$ cat src/rtl/stage5_pkg.sv
// Shared constants and types for the stage-5 field extractor: type codes,
// the default fill value and the FIFO entry layout at the default field width.
package stage5_pkg;

  localparam int unsigned MUX_A = 1;
  localparam int unsigned MUX_D = 2;
  localparam int unsigned MUX_K = 3;

  localparam int unsigned FIELD_W_DEF = 32;
  localparam logic [FIELD_W_DEF-1:0] DEFAULT_INFO = '0;

  typedef struct packed {
    logic                   hit;
    logic [FIELD_W_DEF-1:0] field;
  } field_entry_t;

endpackage

$ cat src/rtl/stage5_field_extract_if.sv
// Bundles the per-channel input/output handshakes, data buses and the
// global enable/clear controls of the stage-5 field extractor.
interface stage5_field_extract_if #(
  parameter int unsigned NUM_CH  = 3,
  parameter int unsigned MSG_W   = 512,
  parameter int unsigned FIELD_W = 32,
  parameter int unsigned CTRL_W  = 2,
  parameter int unsigned CNT_W   = 16
);
  logic                        message_en;
  logic                        cnt_clr;
  logic [NUM_CH-1:0]           in_valid;
  logic [NUM_CH-1:0]           in_ready;
  logic [NUM_CH*MSG_W-1:0]     message;
  logic [NUM_CH*CTRL_W-1:0]    mux_ctrl;
  logic [NUM_CH-1:0]           out_valid;
  logic [NUM_CH-1:0]           out_ready;
  logic [NUM_CH*FIELD_W-1:0]   field;
  logic [NUM_CH-1:0]           field_hit;
  logic [NUM_CH*CNT_W-1:0]     miss_cnt;

  modport master (
    output message_en, cnt_clr, in_valid, message, mux_ctrl, out_ready,
    input  in_ready, out_valid, field, field_hit, miss_cnt
  );

  modport slave (
    input  message_en, cnt_clr, in_valid, message, mux_ctrl, out_ready,
    output in_ready, out_valid, field, field_hit, miss_cnt
  );
endinterface

$ cat src/rtl/stage5_field_extract_ch.sv
// One extractor channel: type-dependent field slice, 2-entry output skid
// FIFO and a saturating counter of unknown-type messages.
module stage5_field_extract_ch #(
  parameter int unsigned       MSG_W        = 512,
  parameter int unsigned       FIELD_W      = 32,
  parameter int unsigned       CTRL_W       = 2,
  parameter int unsigned       A_LSB        = 64,
  parameter int unsigned       D_LSB        = 96,
  parameter int unsigned       K_LSB        = 128,
  parameter logic [FIELD_W-1:0] DEFAULT_INFO = '0,
  parameter int unsigned       CNT_W        = 16
) (
  input  logic               clk,
  input  logic               rst_n,
  input  logic               message_en,
  input  logic               cnt_clr,
  input  logic               in_valid,
  output logic               in_ready,
  input  logic [MSG_W-1:0]   message,
  input  logic [CTRL_W-1:0]  mux_ctrl,
  output logic               out_valid,
  input  logic               out_ready,
  output logic [FIELD_W-1:0] field,
  output logic               field_hit,
  output logic [CNT_W-1:0]   miss_cnt
);
  import stage5_pkg::*;

  typedef struct packed {
    logic               hit;
    logic [FIELD_W-1:0] field;
  } entry_t;

  localparam entry_t ResetEntry = '{hit: 1'b0, field: DEFAULT_INFO};

  entry_t             new_entry, head_q, head_d, tail_q, tail_d;
  logic [FIELD_W-1:0] sel_field;
  logic               known;
  logic [1:0]         count_q, count_d;
  logic               ready_q;
  logic [CNT_W-1:0]   miss_q, miss_d;
  logic               push, pop;

  // Only three slices of the message are ever read.
  logic unused_msg;
  assign unused_msg = ^message;

  always_comb begin
    sel_field = DEFAULT_INFO;
    known     = 1'b0;
    case (mux_ctrl)
      CTRL_W'(MUX_A): begin sel_field = message[A_LSB +: FIELD_W]; known = 1'b1; end
      CTRL_W'(MUX_D): begin sel_field = message[D_LSB +: FIELD_W]; known = 1'b1; end
      CTRL_W'(MUX_K): begin sel_field = message[K_LSB +: FIELD_W]; known = 1'b1; end
      default:        begin sel_field = DEFAULT_INFO;              known = 1'b0; end
    endcase
    new_entry.hit   = message_en & known;
    new_entry.field = new_entry.hit ? sel_field : DEFAULT_INFO;
  end

  // ready_q keeps in_ready low during reset and for no longer than one edge after.
  assign in_ready  = ready_q & (count_q != 2'd2);
  assign out_valid = (count_q != 2'd0);
  assign field     = head_q.field;
  assign field_hit = head_q.hit;
  assign miss_cnt  = miss_q;
  assign push      = in_valid & in_ready;
  assign pop       = out_valid & out_ready;

  always_comb begin
    count_d = count_q;
    head_d  = head_q;
    tail_d  = tail_q;
    case (count_q)
      2'd0: if (push) begin head_d = new_entry; count_d = 2'd1; end
      2'd1: begin
        if (push && pop) begin
          head_d = new_entry;
        end else if (push) begin
          tail_d  = new_entry;
          count_d = 2'd2;
        end else if (pop) begin
          count_d = 2'd0;
        end
      end
      2'd2: if (pop) begin head_d = tail_q; count_d = 2'd1; end
      default: count_d = 2'd0;
    endcase
  end

  always_comb begin
    miss_d = miss_q;
    if (cnt_clr) begin
      miss_d = '0;
    end else if (push && message_en && !known && (miss_q != '1)) begin
      miss_d = miss_q + CNT_W'(1);
    end
  end

  always_ff @(posedge clk or negedge rst_n) begin
    if (!rst_n) begin
      count_q <= 2'd0;
      ready_q <= 1'b0;
      head_q  <= ResetEntry;
      tail_q  <= ResetEntry;
      miss_q  <= '0;
    end else begin
      count_q <= count_d;
      ready_q <= 1'b1;
      head_q  <= head_d;
      tail_q  <= tail_d;
      miss_q  <= miss_d;
    end
  end

endmodule

$ cat src/rtl/stage5_field_extract.sv
// Stage-5 field extractor top: slices the channel buses from the interface
// and instantiates one independent extractor per channel.
module stage5_field_extract #(
  parameter int unsigned        NUM_CH       = 3,
  parameter int unsigned        MSG_W        = 512,
  parameter int unsigned        FIELD_W      = 32,
  parameter int unsigned        CTRL_W       = 2,
  parameter int unsigned        A_LSB        = 64,
  parameter int unsigned        D_LSB        = 96,
  parameter int unsigned        K_LSB        = 128,
  parameter logic [FIELD_W-1:0] DEFAULT_INFO = FIELD_W'(stage5_pkg::DEFAULT_INFO),
  parameter int unsigned        CNT_W        = 16
) (
  input logic                  clk,
  input logic                  rst_n,
  stage5_field_extract_if.slave bus
);
  import stage5_pkg::*;

  if (A_LSB + FIELD_W > MSG_W) begin : gen_err_a
    $error("A_LSB + FIELD_W exceeds MSG_W");
  end
  if (D_LSB + FIELD_W > MSG_W) begin : gen_err_d
    $error("D_LSB + FIELD_W exceeds MSG_W");
  end
  if (K_LSB + FIELD_W > MSG_W) begin : gen_err_k
    $error("K_LSB + FIELD_W exceeds MSG_W");
  end

  for (genvar c = 0; c < NUM_CH; c++) begin : gen_ch
    stage5_field_extract_ch #(
      .MSG_W        (MSG_W),
      .FIELD_W      (FIELD_W),
      .CTRL_W       (CTRL_W),
      .A_LSB        (A_LSB),
      .D_LSB        (D_LSB),
      .K_LSB        (K_LSB),
      .DEFAULT_INFO (DEFAULT_INFO),
      .CNT_W        (CNT_W)
    ) u_ch (
      .clk        (clk),
      .rst_n      (rst_n),
      .message_en (bus.message_en),
      .cnt_clr    (bus.cnt_clr),
      .in_valid   (bus.in_valid[c]),
      .in_ready   (bus.in_ready[c]),
      .message    (bus.message[c*MSG_W +: MSG_W]),
      .mux_ctrl   (bus.mux_ctrl[c*CTRL_W +: CTRL_W]),
      .out_valid  (bus.out_valid[c]),
      .out_ready  (bus.out_ready[c]),
      .field      (bus.field[c*FIELD_W +: FIELD_W]),
      .field_hit  (bus.field_hit[c]),
      .miss_cnt   (bus.miss_cnt[c*CNT_W +: CNT_W])
    );
  end

endmodule
$ cat src/flat_wrapper.sv
// flat-port wrapper written by rule: the top's interface ports become plain ports
module stage5_field_extract_flat import stage5_pkg::*;
#(
  parameter int unsigned        NUM_CH       = 3,
  parameter int unsigned        MSG_W        = 512,
  parameter int unsigned        FIELD_W      = 32,
  parameter int unsigned        CTRL_W       = 2,
  parameter int unsigned        A_LSB        = 64,
  parameter int unsigned        D_LSB        = 96,
  parameter int unsigned        K_LSB        = 128,
  parameter logic [FIELD_W-1:0] DEFAULT_INFO = FIELD_W'(stage5_pkg::DEFAULT_INFO),
  parameter int unsigned        CNT_W        = 16
)
  (clk, rst_n, bus_message_en, bus_cnt_clr, bus_in_valid, bus_message, bus_mux_ctrl, bus_out_ready, bus_in_ready, bus_out_valid, bus_field, bus_field_hit, bus_miss_cnt);
  stage5_field_extract_if #(.NUM_CH(NUM_CH), .MSG_W(MSG_W), .FIELD_W(FIELD_W), .CTRL_W(CTRL_W), .CNT_W(CNT_W)) bus_i ();
  input logic clk;
  input logic rst_n;
  input wire logic [$bits(bus_i.message_en)-1:0] bus_message_en;
  input wire logic [$bits(bus_i.cnt_clr)-1:0] bus_cnt_clr;
  input wire logic [$bits(bus_i.in_valid)-1:0] bus_in_valid;
  input wire logic [$bits(bus_i.message)-1:0] bus_message;
  input wire logic [$bits(bus_i.mux_ctrl)-1:0] bus_mux_ctrl;
  input wire logic [$bits(bus_i.out_ready)-1:0] bus_out_ready;
  output wire logic [$bits(bus_i.in_ready)-1:0] bus_in_ready;
  output wire logic [$bits(bus_i.out_valid)-1:0] bus_out_valid;
  output wire logic [$bits(bus_i.field)-1:0] bus_field;
  output wire logic [$bits(bus_i.field_hit)-1:0] bus_field_hit;
  output wire logic [$bits(bus_i.miss_cnt)-1:0] bus_miss_cnt;
  assign bus_i.message_en = bus_message_en;
  assign bus_i.cnt_clr = bus_cnt_clr;
  assign bus_i.in_valid = bus_in_valid;
  assign bus_i.message = bus_message;
  assign bus_i.mux_ctrl = bus_mux_ctrl;
  assign bus_i.out_ready = bus_out_ready;
  assign bus_in_ready = bus_i.in_ready;
  assign bus_out_valid = bus_i.out_valid;
  assign bus_field = bus_i.field;
  assign bus_field_hit = bus_i.field_hit;
  assign bus_miss_cnt = bus_i.miss_cnt;
  stage5_field_extract #(.NUM_CH(NUM_CH), .MSG_W(MSG_W), .FIELD_W(FIELD_W), .CTRL_W(CTRL_W), .A_LSB(A_LSB), .D_LSB(D_LSB), .K_LSB(K_LSB), .DEFAULT_INFO(DEFAULT_INFO), .CNT_W(CNT_W)) u_core (.clk(clk), .rst_n(rst_n), .bus(bus_i));
endmodule
$ cat config.mk
export PLATFORM = asap7
export DESIGN_NAME = stage5_field_extract_flat
export DESIGN_NICKNAME = d
export VERILOG_FILES = /design/src/rtl/stage5_pkg.sv /design/src/rtl/stage5_field_extract_if.sv /design/src/rtl/stage5_field_extract_ch.sv /design/src/rtl/stage5_field_extract.sv /design/src/flat_wrapper.sv
export SDC_FILE = /design/constraint.sdc
export NUM_CORES = 1
export LEC_CHECK = 0
export BUFFER_PORTS_ARGS = -buffer_cell BUFx2_ASAP7_75t_R
export CAP_MARGIN = 10
export CORE_AREA = 1.2 1.2 57.4 57.6
export CORNER = BC
export CTS_CLUSTER_DIAMETER = 25
export CTS_CLUSTER_SIZE = 8
export DETAILED_ROUTE_END_ITERATION = 10
export DIE_AREA = 0 0 58.6 58.8
export PLACE_DENSITY = 0.32
export SETUP_SLACK_MARGIN = 20.0
export SLEW_MARGIN = 20
export SYNTH_ARGS = -nofsm -noshare
export SYNTH_HDL_FRONTEND = slang
export SYNTH_HIERARCHICAL = 1
export SYNTH_MINIMUM_KEEP_SIZE = 0
export SYNTH_SLANG_ARGS = --single-unit
export TNS_END_PERCENT = 30
$ cat constraint.sdc
# times in ps, capacitances in fF
create_clock -name clk -period 540 [get_ports clk]
set_clock_uncertainty 5 [all_clocks]
set_input_delay 0 -clock clk [delete_from_list [all_inputs] [get_ports clk]]
set_output_delay 0 -clock clk [all_outputs]
set_load 2 [all_outputs]
==> flow_results.org, run 1 <==
** Worst hold path
- Classification of the worst-slack hold path :: input port to register

** Synthesis
- Cell type with the largest total area after synthesis :: DFFASRHQNx1
- The cell area that synthesis handed to floorplanning was 230 µm².
- Top cell type's share of synthesized area :: ~42%
- Of all flip-flops after synthesis, the portion carrying an async set or reset was 100%.
- Top post-synthesis cells by count :: 255 x DFFASRHQNx1, 201 x AND3x1, 174 x INVx1
- Among all flip-flop cells after synthesis, the most frequent one is DFFASRHQNx1.
- Proportion of synthesized chip area in sequential cells :: a little over two fifths
- The cell count after synthesis came out at 1674.
- Synthesis-stage register bit count :: ~260
- Number of distinct library cell variants in the gate-level netlist after synthesis :: 30
- Sorting the synthesized cells by area gives the leading types as DFFASRHQNx1 42%, AND3x1 7.7%, OA22x2 6.1%.
- Number of warnings reported in the yosys synthesis log :: 36
- Mean cell area of the mapped netlist :: 0.137 µm²
- DFFASRHQNx1 is the most common cell in the netlist.

** Clock tree
- Clock-pin slew was measured on the worst setup and hold paths at 10 ps.
- Counting along the longest clock path gives a buffer depth of 3.
- In this run, CTS created clock tree buffers numbering 38.
- For the worst-skew pair, the clock arrives at the later sink with an insertion delay of roughly 72 ps.
- H-tree levels :: 2
- TritonCTS built the clock tree.
- The root buffer cell chosen for the clock tree is BUFx16f.
- The clock drives 255 sinks.

** Drt
- Detail-routed via count per cell :: 5.80
- Summed over all layers, the routed wires come to 11500 µm.
- DRC :: 0
- The routed design uses 1290 µm of M4 wire.
- Routed length on M2 :: 4620 µm
- Vias after detailed routing :: 21200
- The count of nets left with antenna violations once routing finished came out at 0.
- Wire segments on M3 add up to 5030 µm in the final route.
- After detailed routing, the average wire length per cell comes to between 3 and 4 µm.
- Number of search-and-repair iterations in the first detailed-routing pass :: 4
- First DRT Iteration DRCs :: 282

** Finish
- In the final layout, the multi-input gates occupy 115 µm².
- For this run, the share of the core covered by cells in the final layout is 11.2%.
- Antenna Diode Count :: 0
- Non-filler instance count after layout :: 3653
- Fillers :: 12400
- The final layout contains 4575 nets.
- Relative to the synthesized area, the layout overhead comes to 54.2%.
- Total area of sequential cells :: 96.7 µm²
- Fraction of layout instances using a drive strength above 1 :: 52.9%

** Floorplan
- Die area :: approximately 0.0034 mm²
- In this run the horizontal extent of the chip is 58.6 µm.
- Starting density of the core :: 7.29%
- After floorplanning, the core was divided into 208 placement rows.
- Die outline height :: 58.8 µm
- Number of top-level pins :: ~1700
- The core region is approximately 0.0032 mm².

** Run
- Across the run, the number of max-cap violations was 0.

** Setup path
- The worst setup path is launched from a register.
- The most numerous cell type found on the critical path is BUFx2.
- On the critical path the largest part of the delay comes from simple AND/OR/NAND/NOR gates.
- Data on the critical path arrives at its endpoint at 370 ps.
- Of all nets on the critical path, the largest fanout is 51.
- The number of buffers and inverters on the critical path is 3.
- By startpoint and endpoint, the worst setup path is classified as register to register.
- On the worst path, the slowest cell contributes a delay of 68 ps.
- The worst setup path is captured at a register.
- Traced cell by cell, the critical path runs through NOR2x1 > AND2x2 > BUFx3 > AND3x1 > BUFx2 > OR2x2 > BUFx2.
- Data required time at the worst endpoint :: 586 ps
- The slowest stage of the critical path is the AND2x2 cell.

** GRT
- Global-route wire length before repair :: 15300 µm
- Across every metal layer, demand over resource in global routing totals 3.91%.
- Largest net degree at the start of global routing :: 96
- Vias in the first global route :: 20300
- Total congestion overflow after global routing :: 0

** Placement
- Counting tap cells, the placed design contains a total of 2900 instances.
- Number of input and output port buffers inserted :: ~460
- Once detailed placement completed, the half-perimeter wirelength came to ~8600 µm.
- The congestion estimate from routability-driven global placement came to 0.534.

** Run status
- Failing checks :: negative hold slack
- Run status :: finished with violations

** Timing
- Remaining max-slew budget at the tightest pin :: 28.6%
- The final critical path takes up 60.1% of the cycle.
- Setup violations remaining at the end of the flow were counted as 0.
- Setup repair after global routing missed its margin :: no
- On the final layout, the worst hold slack is -4.80 ps.
- Number of hold violations in the final report :: 4
- Setup_tns :: 0 ps
- Static timing analysis puts the maximum clock frequency at between 3000 and 4000 MHz.
- At the pin with the least slew margin, the transition time is 228 ps.
- Count of final max-slew check failures :: 0
- Fin crit period :: between 300 and 400 ps

** Pwr
- IR analysis of the VDD net gives a maximum drop of 3.47 mV.
- Total power per unit cell area :: 9390 mW/mm²
- For this design the static power due to leakage is 0.180 µW.
-- registers in the layout, summed over array words and instances, names as in the netlist --
signal,count
u_core/gen_ch.u_ch/ready_q,3
u_core/gen_ch.u_ch/tail_q,99
u_core/gen_ch.u_ch/field,96
u_core/gen_ch.u_ch/miss_cnt,48
u_core/gen_ch.u_ch/field_hit,3
u_core/gen_ch.u_ch/count_q,6
-- final timing paths --
kind | slack [ps] | to | depth (start not counted) | startpoint
hold / removal | -5 | u_core/gen_ch[1].u_ch/tail_q[6] | 5 | bus_message[582]
setup reg to reg | 215 | u_core/gen_ch[0].u_ch/tail_q[3] | 7 | u_core/gen_ch[0].u_ch/count_q[0]
max in group asynchronous | 453 | u_core/gen_ch[2].u_ch/field[27] | 6 | rst_n
hold reg to reg | 36 | u_core/gen_ch[1].u_ch/field_hit | 1 | u_core/gen_ch[1].u_ch/field_hit
setup / recovery | 215 | u_core/gen_ch[0].u_ch/tail_q[3] | 7 | u_core/gen_ch[0].u_ch/count_q[0]
min in group asynchronous | 2 | u_core/gen_ch[2].u_ch/ready_q | 6 | rst_n
-- per-stage QoR --
step           total power, µW  cell area (µm²)  setup slack (ps)  hold slack, ps
2_1_floorplan             1570              241               331           -21.9
3_3_place_gp              1880              284               224           -4.41
3_5_place_dp              1880              284               224           -5.64
4_1_cts                   3380              345               204           -37.7
5_1_grt                   3490              354               202           0.238
6_report                  3320              354               215           -4.80
-- timing repair --
| item | in CTS | in global routing |
|---|---|---|
| hold buffers | 592 | 114 |
| setup endpoints to repair | 0 | 0 |
| setup buffers | 0 | 0 |
| endpoints found under the hold margin | 328 | 72 |
-- worst reg2reg max path, delay by kind of cell, from the launching register on --
family        cells  stage delay (ps)
simple gates      4              136
buf+inv           3              104
flops             1               63
-- routing by layer --
metal | track usage (%) | vias to the layer above | part of all wire (%)
M2 | 8.39 | 11700 | 40
M3 | 7.22 | 919 | 44
M5 | 1.19 | 0 | 4.7
M4 | 2.44 | 362 | 11
M1 | - | 8187 | -
M7 | 0 | - | 0
M6 | 0 | 0 | 0
-- cell type report --
class                      instances  area share (%)
clock buffer                      40            4.60
clock inverter                     4           0.218
inverter                         174            2.15
multi-input combinational       1110            32.5
sequential                       255            27.3
tap                              626            5.16
tie                              258            3.19
timing repair buffer            1186            24.9
-- layout by cell type (no fill, tap or decap), drive strengths merged --
| cell type | count |
|---|---|
| BUF | 1226 |
| TIEHI | 258 |
| DFFASRHQN | 255 |
| AND3 | 204 |
| INV | 177 |
| NOR2 | 129 |
| AO21 | 126 |
| AND2 | 117 |
| OR2 | 102 |
| OAI21 | 102 |
| AO22 | 99 |
| OA22 | 96 |
| OR3 | 21 |
| OR4 | 15 |
| OA211 | 15 |
| OA21 | 15 |
| NAND2 | 15 |
| OR5 | 12 |
| AOI211 | 12 |
| AOI21 | 9 |
| AO211 | 6 |
| AOI221 | 6 |
| AND4 | 3 |
| XNOR2 | 3 |
| AO32 | 3 |
| CKINVDC | 1 |
-- kinds of logic after synthesis --
family / share of synthesized area, %
compound gates: 25.8
buf+inv: 7.83
xor+xnor: 0.210
flops: 42.1
other cells: 0.0572
simple gates: 24.0
-- where the power goes --
part	switching (µW)	internal, µW	total [µW]
sequential	128	861	989
combinational	470	569	1040
clock	378	916	1290
(Power assumes the default switching activity.)
==> run 2, diff against run 1 <==
--- a/config.mk
+++ b/config.mk
@@ -7,12 +7,12 @@
 export LEC_CHECK = 0
 export BUFFER_PORTS_ARGS = -buffer_cell BUFx2_ASAP7_75t_R
 export CAP_MARGIN = 10
-export CORE_AREA = 1.2 1.2 57.4 57.6
+export CORE_AREA = 1.2 1.2 57.8 58
 export CORNER = BC
 export CTS_CLUSTER_DIAMETER = 25
 export CTS_CLUSTER_SIZE = 8
 export DETAILED_ROUTE_END_ITERATION = 10
-export DIE_AREA = 0 0 58.6 58.8
+export DIE_AREA = 0 0 59 59.2
 export PLACE_DENSITY = 0.32
 export SETUP_SLACK_MARGIN = 20.0
 export SLEW_MARGIN = 20
==> constraint.sdc (replaced) <==
# times in ps, capacitances in fF
create_clock -name clk -period 310 [get_ports clk]
set_clock_uncertainty 5 [all_clocks]
set_input_delay 0 -clock clk [delete_from_list [all_inputs] [get_ports clk]]
set_output_delay 0 -clock clk [all_outputs]
set_load 2 [all_outputs]
==> flow_results.org, run 2 (same netlist as run 1, synthesis figures left out) <==
** Drt
- The detailed-route wire length was 11000 µm (-4.4%).
- Wire length per cell after detailed routing :: 2.85 µm (-9.2%)
- Vias after detailed routing :: 22200 (+4.8%)
- The initial DRC count came to 395 (+40%).
- The post-detailed-route DRC marker count was 0 (unchanged).
- Number of search-and-repair iterations in the first detailed-routing pass :: 4 (unchanged)
- The number of vias per cell after detailed routing was 5.78 (-0.46%).
- The count of antenna-violating nets left after detailed routing came to 0 (unchanged).

** Floorplan
- The number of primary I/O pins came to 1705 (unchanged).
- Starting density of the core :: 7.19% (-0.090 points)
- X dimension of the die :: 59 µm (+0.68%)
- Die area :: 0.00349 mm² (+1.4%)
- The height of the die came to 59.2 µm (+0.68%).
- Core Footprint :: 0.00319 mm² (+1.3%)
- The placement row count is 209 (+0.48%).

** Setup path
- The sum of buffers and inverters on the critical path was 5 (+2).
- Endpoint class of the critical path :: register
- The worst setup path is launched from a register.
- Critical Path Most Common Cell :: BUFx2
- Kind of cell adding the most delay to the critical path :: buffers and inverters
- In this run the critical register-to-register path is launched from u_core/gen_ch[1].u_ch/ready_q.
- Max stage delay on crit path :: 47 ps (-21 ps)
- The required time at the endpoint of the critical path is 361 ps (-225 ps).
- Critical path, cell by cell :: INVx1 > AND3x1 > BUFx2 > AND2x2 > BUFx3 > AND3x1 > BUFx2 > OR2x2 > BUFx2
- Data arrival time of the worst path :: 311 ps (-59 ps)
- Reg2Reg Capture Point :: u_core/gen_ch[1].u_ch/tail_q[18]
- FF-to-FF path depth :: 9 (+2)
- The worst setup path is of the register to register kind.
- The maximum fanout encountered on the critical timing path was 22 (-57%).
- The register-to-register setup slack came to 49 ps (-166 ps).
- The slowest stage of the critical path belongs to the cell DFFASRHQNx1.

** GRT
- The first-pass GRT wire length was 14700 µm (-3.8%).
- The total global routing track utilization was 3.65% (-0.25 points).
- Total congestion overflow after global routing :: 0 (unchanged)
- Largest net degree at the start of global routing :: 56 (-42%)
- The number of global-route vias before repair is 20300 (-0.17%).

** Timing
- Final worst path period share :: 84.1% (+24 points)
- Worst-Margin Slew :: 168 ps (-60.6 ps)
- The maximum operating frequency was 3840 MHz (+25%).
- Remaining max-slew budget at the tightest pin :: 47.6% (+19 points)
- The final number of setup-violating endpoints was 0 (unchanged).
- Setup repair after global routing left no endpoint under its margin.
- Number of hold violations in the final report :: 0 (-4)
- Fin crit period :: 261 ps (-63.9 ps)
- The max-slew violation total from the final report came to 0 (unchanged).
- Setup_tns :: 0 ps (unchanged)

** Finish
- Antenna Diode Count :: 0 (unchanged)
- Post-layout nets :: 4765 (+4.2%)
- Commonest cells after routing, fill and taps aside :: 1312 x BUFx2, 258 x TIEHIx1, 255 x DFFASRHQNx1, 201 x AND3x1, 174 x INVx1
- Area added between synthesis and finish :: 60.8%
- Max FFs per register :: 99 (unchanged)
- Largest reg by FF count :: u_core/gen_ch.u_ch/tail_q
- Most common cell after layout, fill and taps aside :: BUFx2
- Non-filler instance count after layout :: 3846 (+5.3%)
- Fillers :: 12600 (+1.9%)
- The proportion of layout cells with a drive suffix above 1 came to 55.7% (+2.8 points).

** Pwr
- Fraction of power spent switching nets :: 28.5% (-0.92 points)
- The proportion of power drawn by combinational gates is 31.2% (about the same).
- The sequential fraction of design power came to 29.0% (-0.8 points).
- Switching power :: 1690 µW (+73%)
- Total power per unit cell area :: 16100 mW/mm² (+71%)
- The peak ir drop on the vdd network came to 5.83 mV (+68%).
- The internal power came to 4240 µW (+81%).
- Fraction of power consumed by the clock network :: 39.8% (+0.8 points)
- Total leakage power :: 0.191 µW (+6.0%)

** Clock tree
- The tree is rooted in a BUFx16f.
- Number of buffers on the longest clock path :: 3 (unchanged)
- CTS Sinks :: 255 (unchanged)
- The insertion delay of the later-clocked pin in the worst-skew pair came to 75 ps (+3 ps).
- H-tree levels :: 2 (unchanged)
- The total clock buffers created by CTS is 38 (unchanged).
- Clk slew on worst S/H paths :: 10 ps (about the same)
- CTS tree :: done

** Worst hold path
- Hold path depth :: 6 (+1)
- Hold worst-path end :: u_core/gen_ch[0].u_ch/tail_q[28]
- In this run the most critical hold path is launched from bus_message[92].
- Classification of the worst-slack hold path :: input port to register

** Run
- Max-cap violation count :: 0 (unchanged)

** Run status
- The flow ran to the end, and the final reports show no timing, DRC or antenna violations.

** Placement
- The quantity of I/O buffers inserted on ports is 456 (unchanged).
- The number of placed cells counting well taps is 2943 (+1.5%).
- Final GP Congestion :: 0.525 (-1.7%)
- The post-DP HPWL came to 8310 µm (-3.4%).
## run 2: timing repair
action,CTS,global route
endpoints found under the hold margin,507,94
hold buffers,600,258
gates resized for setup,1,0
setup buffers,1,0
endpoints found under the setup margin,1,0
## run 2: stage by stage
step	util [%]	setup WS (ps)	hold slack (ps)	total power, µW	cell area [µm²]
after floorplan	-	101	-21.9	2730	241
after global placement	9.04	64.9	-4.09	3220	288
after detailed placement	9.04	66.0	-4.31	3230	288
after CTS	11.0	43.3	-47.2	5930	350
after global routing	11.6	39.4	0.118	6200	369
final	11.6	49.3	1.52	5930	369
## run 2: layer usage
layer | part of all wire, % | GRT usage, % | vias to the layer above | wire length [µm]
M2 | 43 | 8.10 | 12400 | 4690
M7 | 0 | 0 | - | 0
M3 | 44 | 6.61 | 982 | 4800
M1 | - | - | 8567 | -
M5 | 3.3 | 0.865 | 2 | 363
M4 | 10 | 2.40 | 278 | 1130
M6 | 0 | 0 | 0 | 0
## run 2: area by class of cell
class	instances	area, µm²	share of cell area, %
Clock buffer	41	17.3	4.68
Clock inverter	3	0.846	0.229
Sequential cell	255	96.7	26.2
Multi-Input combinational cell	1110	115	31.2
Tie cell	258	11.3	3.06
Tap cell	629	18.3	4.97
Timing Repair Buffer	1376	102	27.6
Inverter	174	7.61	2.06
## run 2: how the worst max path moves through the flow
| stage | startpoint | end | depth (start not counted) |
|---|---|---|---|
| final | u_core/gen_ch[1].u_ch/ready_q | u_core/gen_ch[1].u_ch/tail_q[18] | 9 |
| after global routing | u_core/gen_ch[2].u_ch/count_q[1] | bus_in_ready[2] | 5 |
| after global placement | u_core/gen_ch[0].u_ch/count_q[0] | u_core/gen_ch[0].u_ch/field[10] | 6 |
| after CTS | u_core/gen_ch[2].u_ch/count_q[1] | bus_in_ready[2] | 5 |
| after detailed placement | u_core/gen_ch[0].u_ch/count_q[0] | u_core/gen_ch[0].u_ch/field[13] | 6 |
| after floorplan | u_core/gen_ch[0].u_ch/miss_cnt[2] | u_core/gen_ch[0].u_ch/miss_cnt[9] | 6 |
## run 2: worst reg2reg max path, stage by stage (launching register included)
cell and delay, ps:
DFFASRHQNx1 47, INVx1 14, AND3x1 20, BUFx2 15, AND2x2 31, BUFx3 44
AND3x1 27, BUFx2 14, OR2x2 13, BUFx2 12
## run 2: power by group through the flow
stage	Sequential [µW]	Combinational [µW]	Clock, µW
2_1_floorplan	1710	1020	0
3_5_place_dp	1740	1490	0
6_report	1720	1850	2360
4_1_cts	1720	1790	2420
3_3_place_gp	1740	1480	0
5_1_grt	1740	1980	2480
==> run 3, diff against run 2 <==
==> constraint.sdc (replaced) <==
# times in ps, capacitances in fF
create_clock -name clk -period 250 [get_ports clk]
set_clock_uncertainty 5 [all_clocks]
set_input_delay 0 -clock clk [delete_from_list [all_inputs] [get_ports clk]]
set_output_delay 0 -clock clk [all_outputs]
set_load 2 [all_outputs]
==> flow_results.org, run 3 (same netlist as run 1, synthesis figures left out) <==
** Setup path
- The register-to-register setup slack came to 27 ps (-22 ps).
- Max stage delay on crit path :: 43 ps (-5 ps)
- Kind of cell adding the most delay to the critical path :: buffers and inverters
- The data arrival time of the worst path is 288 ps (-23 ps).
- The most numerous cell type found on the critical path is BUFx3.
- FF-to-FF path depth :: 8 (-1)
- Kind of start point of the critical path :: register
- The maximum fanout encountered on the critical timing path was 12 (-45%).
- Data required time at the worst endpoint :: 315 ps (-46 ps)
- Class of the most critical setup path :: register to register
- The worst register-to-register path ends at u_core/gen_ch[2].u_ch/field[27].
- The slowest stage of the critical path belongs to the cell DFFASRHQNx1.
- Endpoint class of the critical path :: register
- Critical path, cell by cell :: BUFx3 > BUFx3 > INVx1 > OR3x1 > NAND2x2 > BUFx3 > OAI21x1 > OA22x2
- R2r startpoint :: u_core/gen_ch[2].u_ch/count_q[0]
- WP buf/inv :: 4 (-1)

** GRT
- The global-route congestion overflow total is 0 (unchanged).
- The total global routing track utilization came to 3.74% (+0.091 points).
- Vias in the first global route :: 20500 (+0.70%)
- Global-route wire length before repair :: 15000 µm (+1.9%)
- The maximum number of pins on one net before global-route repair is 51 (-8.9%).

** Placement
- The number of placed cells counting well taps is 2972 (+0.99%).
- The quantity of I/O buffers inserted on ports was 456 (unchanged).
- The total cell area at the placement stage was 292 µm² (+1.1%).
- The post-DP HPWL is 8520 µm (+2.6%).
- Final GP Congestion :: 0.526 (+0.19%)

** Clock tree
- Clk slew on worst S/H paths :: 9 ps (about the same)
- Clock root cell :: BUFx16f
- The insertion delay of the later-clocked pin in the worst-skew pair was 75 ps (about the same).
- CTS Sinks :: 255 (unchanged)
- CTS tree :: done
- H-tree levels :: 2 (unchanged)
- The total clock buffers created by CTS came to 37 (-2.6%).
- Number of buffers on the longest clock path :: 3 (unchanged)

** Drt
- The detailed-route wire length was 11300 µm (+2.5%).
- The first-pass iteration count of the detailed router was 4 (unchanged).
- Wire length per cell after detailed routing :: 2.92 µm (+2.3%)
- Detail-routed via count per cell :: 5.80 (+0.33%)
- Vias after detailed routing :: 22300 (+0.54%)
- Post-detailed-route count of antenna-violating nets :: 0 (unchanged)
- The post-detailed-route DRC marker count is 0 (unchanged).
- The initial DRC count came to 355 (-10%).

** Timing
- The accumulated negative setup slack is 0 ps (unchanged).
- Number of hold violations in the final report :: 4 (+4)
- The maximum operating frequency is 4480 MHz (+17%).
- Fin crit period :: 223 ps (-37.6 ps)
- Setup repair after global routing missed its margin :: yes
- The transition at the pin with the smallest max-transition slack is 214 ps (+46.6 ps).
- The max-slew violation total from the final report came to 0 (unchanged).
- Final setup vio count :: 0 (unchanged)
- Final worst path period share :: 89.3% (+5.2 points)
- The tightest slew margin relative to the limit was 33.0% (-15 points).
- The hold slack is -2.12 ps (-3.64 ps).

** Finish
- Cell area after layout :: 370 µm² (+0.23%)
- u_core/gen_ch.u_ch/tail_q holds more flip-flops than any other register.
- Commonest cells after routing, fill and taps aside :: 1287 x BUFx2, 258 x TIEHIx1, 255 x DFFASRHQNx1, 201 x AND3x1, 170 x INVx1
- Most common cell after layout, fill and taps aside :: BUFx2
- The number of antenna diodes was 0 (unchanged).
- The proportion of layout cells with a drive suffix above 1 was 55.9% (+0.23 points).
- Compared with the post-synthesis result, the final layout area differs by 61.2%.
- The net total in the final layout came to 4776 (+0.23%).
- The count of placed standard cells in the final layout, fillers left out was 3854 (+0.21%).
- The flip-flop count of the largest register after layout was 99 (unchanged).

** Pwr
- Total power per unit cell area :: 19300 mW/mm² (+20%)
- Total leakage power :: 0.194 µW (+1.7%)
- The peak ir drop on the vdd network was 5.72 mV (-1.8%).

** Floorplan
- Die outline height :: 59.2 µm (unchanged)
- The chip width is 59 µm (unchanged).
- Number of top-level pins :: 1705 (unchanged)
- The placement row count came to 209 (unchanged).
- The overall die area was 0.00349 mm² (unchanged).
- Starting density of the core :: 7.19% (unchanged)
- The placeable core region is 0.00319 mm² (unchanged).

** Run
- Max-cap violation count :: 0 (unchanged)

** Worst hold path
- Classification of the worst-slack hold path :: input port to register
- Hold worst-path end :: u_core/gen_ch[1].u_ch/tail_q[6]
- The number of instances on the worst hold path came to 5 (-1).
- Launch instance of the worst min-delay path :: bus_message[582]

** Run status
- The run finished, with violations left.
- The checks that failed: negative hold slack.
[run 3: per-stage QoR]
step	power, µW	util (%)	setup slack, ps	hold WS [ps]
after CTS	7180	11.1	17.7	-45.8
final	7140	11.6	26.9	-2.12
after detailed placement	4020	9.14	28.5	-2.60
after global routing	7470	11.6	16.2	-0.181
after floorplan	3390	-	41.5	-21.9
after global placement	4020	9.14	29.1	-2.24
[run 3: what timing repair did]
action / CTS / global route
pin swaps: 2 / 2
resized for setup: 7 / 6
setup endpoints to repair: 3 / 41
setup buffers: 8 / 2
hold buffers: 606 / 226
endpoints found under the hold margin: 486 / 94
[run 3: worst max-delay path by stage]
stage	from	endpoint	slack (ps)	cells after the start
5_1_grt	u_core/gen_ch[2].u_ch/count_q[0]	u_core/gen_ch[2].u_ch/field[20]	16	8
3_3_place_gp	u_core/gen_ch[1].u_ch/count_q[1]	u_core/gen_ch[1].u_ch/miss_cnt[11]	29	5
2_1_floorplan	u_core/gen_ch[0].u_ch/miss_cnt[2]	u_core/gen_ch[0].u_ch/miss_cnt[9]	41	6
3_5_place_dp	u_core/gen_ch[1].u_ch/count_q[1]	u_core/gen_ch[1].u_ch/miss_cnt[11]	28	5
4_1_cts	u_core/gen_ch[1].u_ch/count_q[1]	bus_in_ready[1]	18	5
6_report	u_core/gen_ch[2].u_ch/count_q[0]	u_core/gen_ch[2].u_ch/field[27]	27	8
[run 3: worst reg2reg max path, stage delays in order, from the launching register on]
cell and delay, ps:
DFFASRHQNx1 43, BUFx3 18, BUFx3 16, INVx1 7, OR3x1 27, NAND2x2 27
BUFx3 37, OAI21x1 19, OA22x2 21
[run 3: layer usage]
layer  up-vias  wire (µm)  global-route usage [%]
M7           -          0                       0
M6           0          0                       0
M5           0        406                   0.927
M4         282       1140                    2.16
M3         952       4880                    6.81
M2       12500       4830                    8.51
M1        8586          -                       -
[run 3: area by class of cell]
class,count,area (µm²)
flip-flops and latches,255,96.7
multi-input cells,1110,115
clock buffers,38,16.1
well taps,629,18.3
clock inverters,2,0.292
repair buffers,1388,104
fillers,12700,2820
tie cells,258,11.3
inverters,174,7.67
[run 3: report_power, final]
part / switching (µW) / internal [µW]
registers: 267 / 1860
clock network: 793 / 1960
logic: 1000 / 1260
total: 2060 / 5080
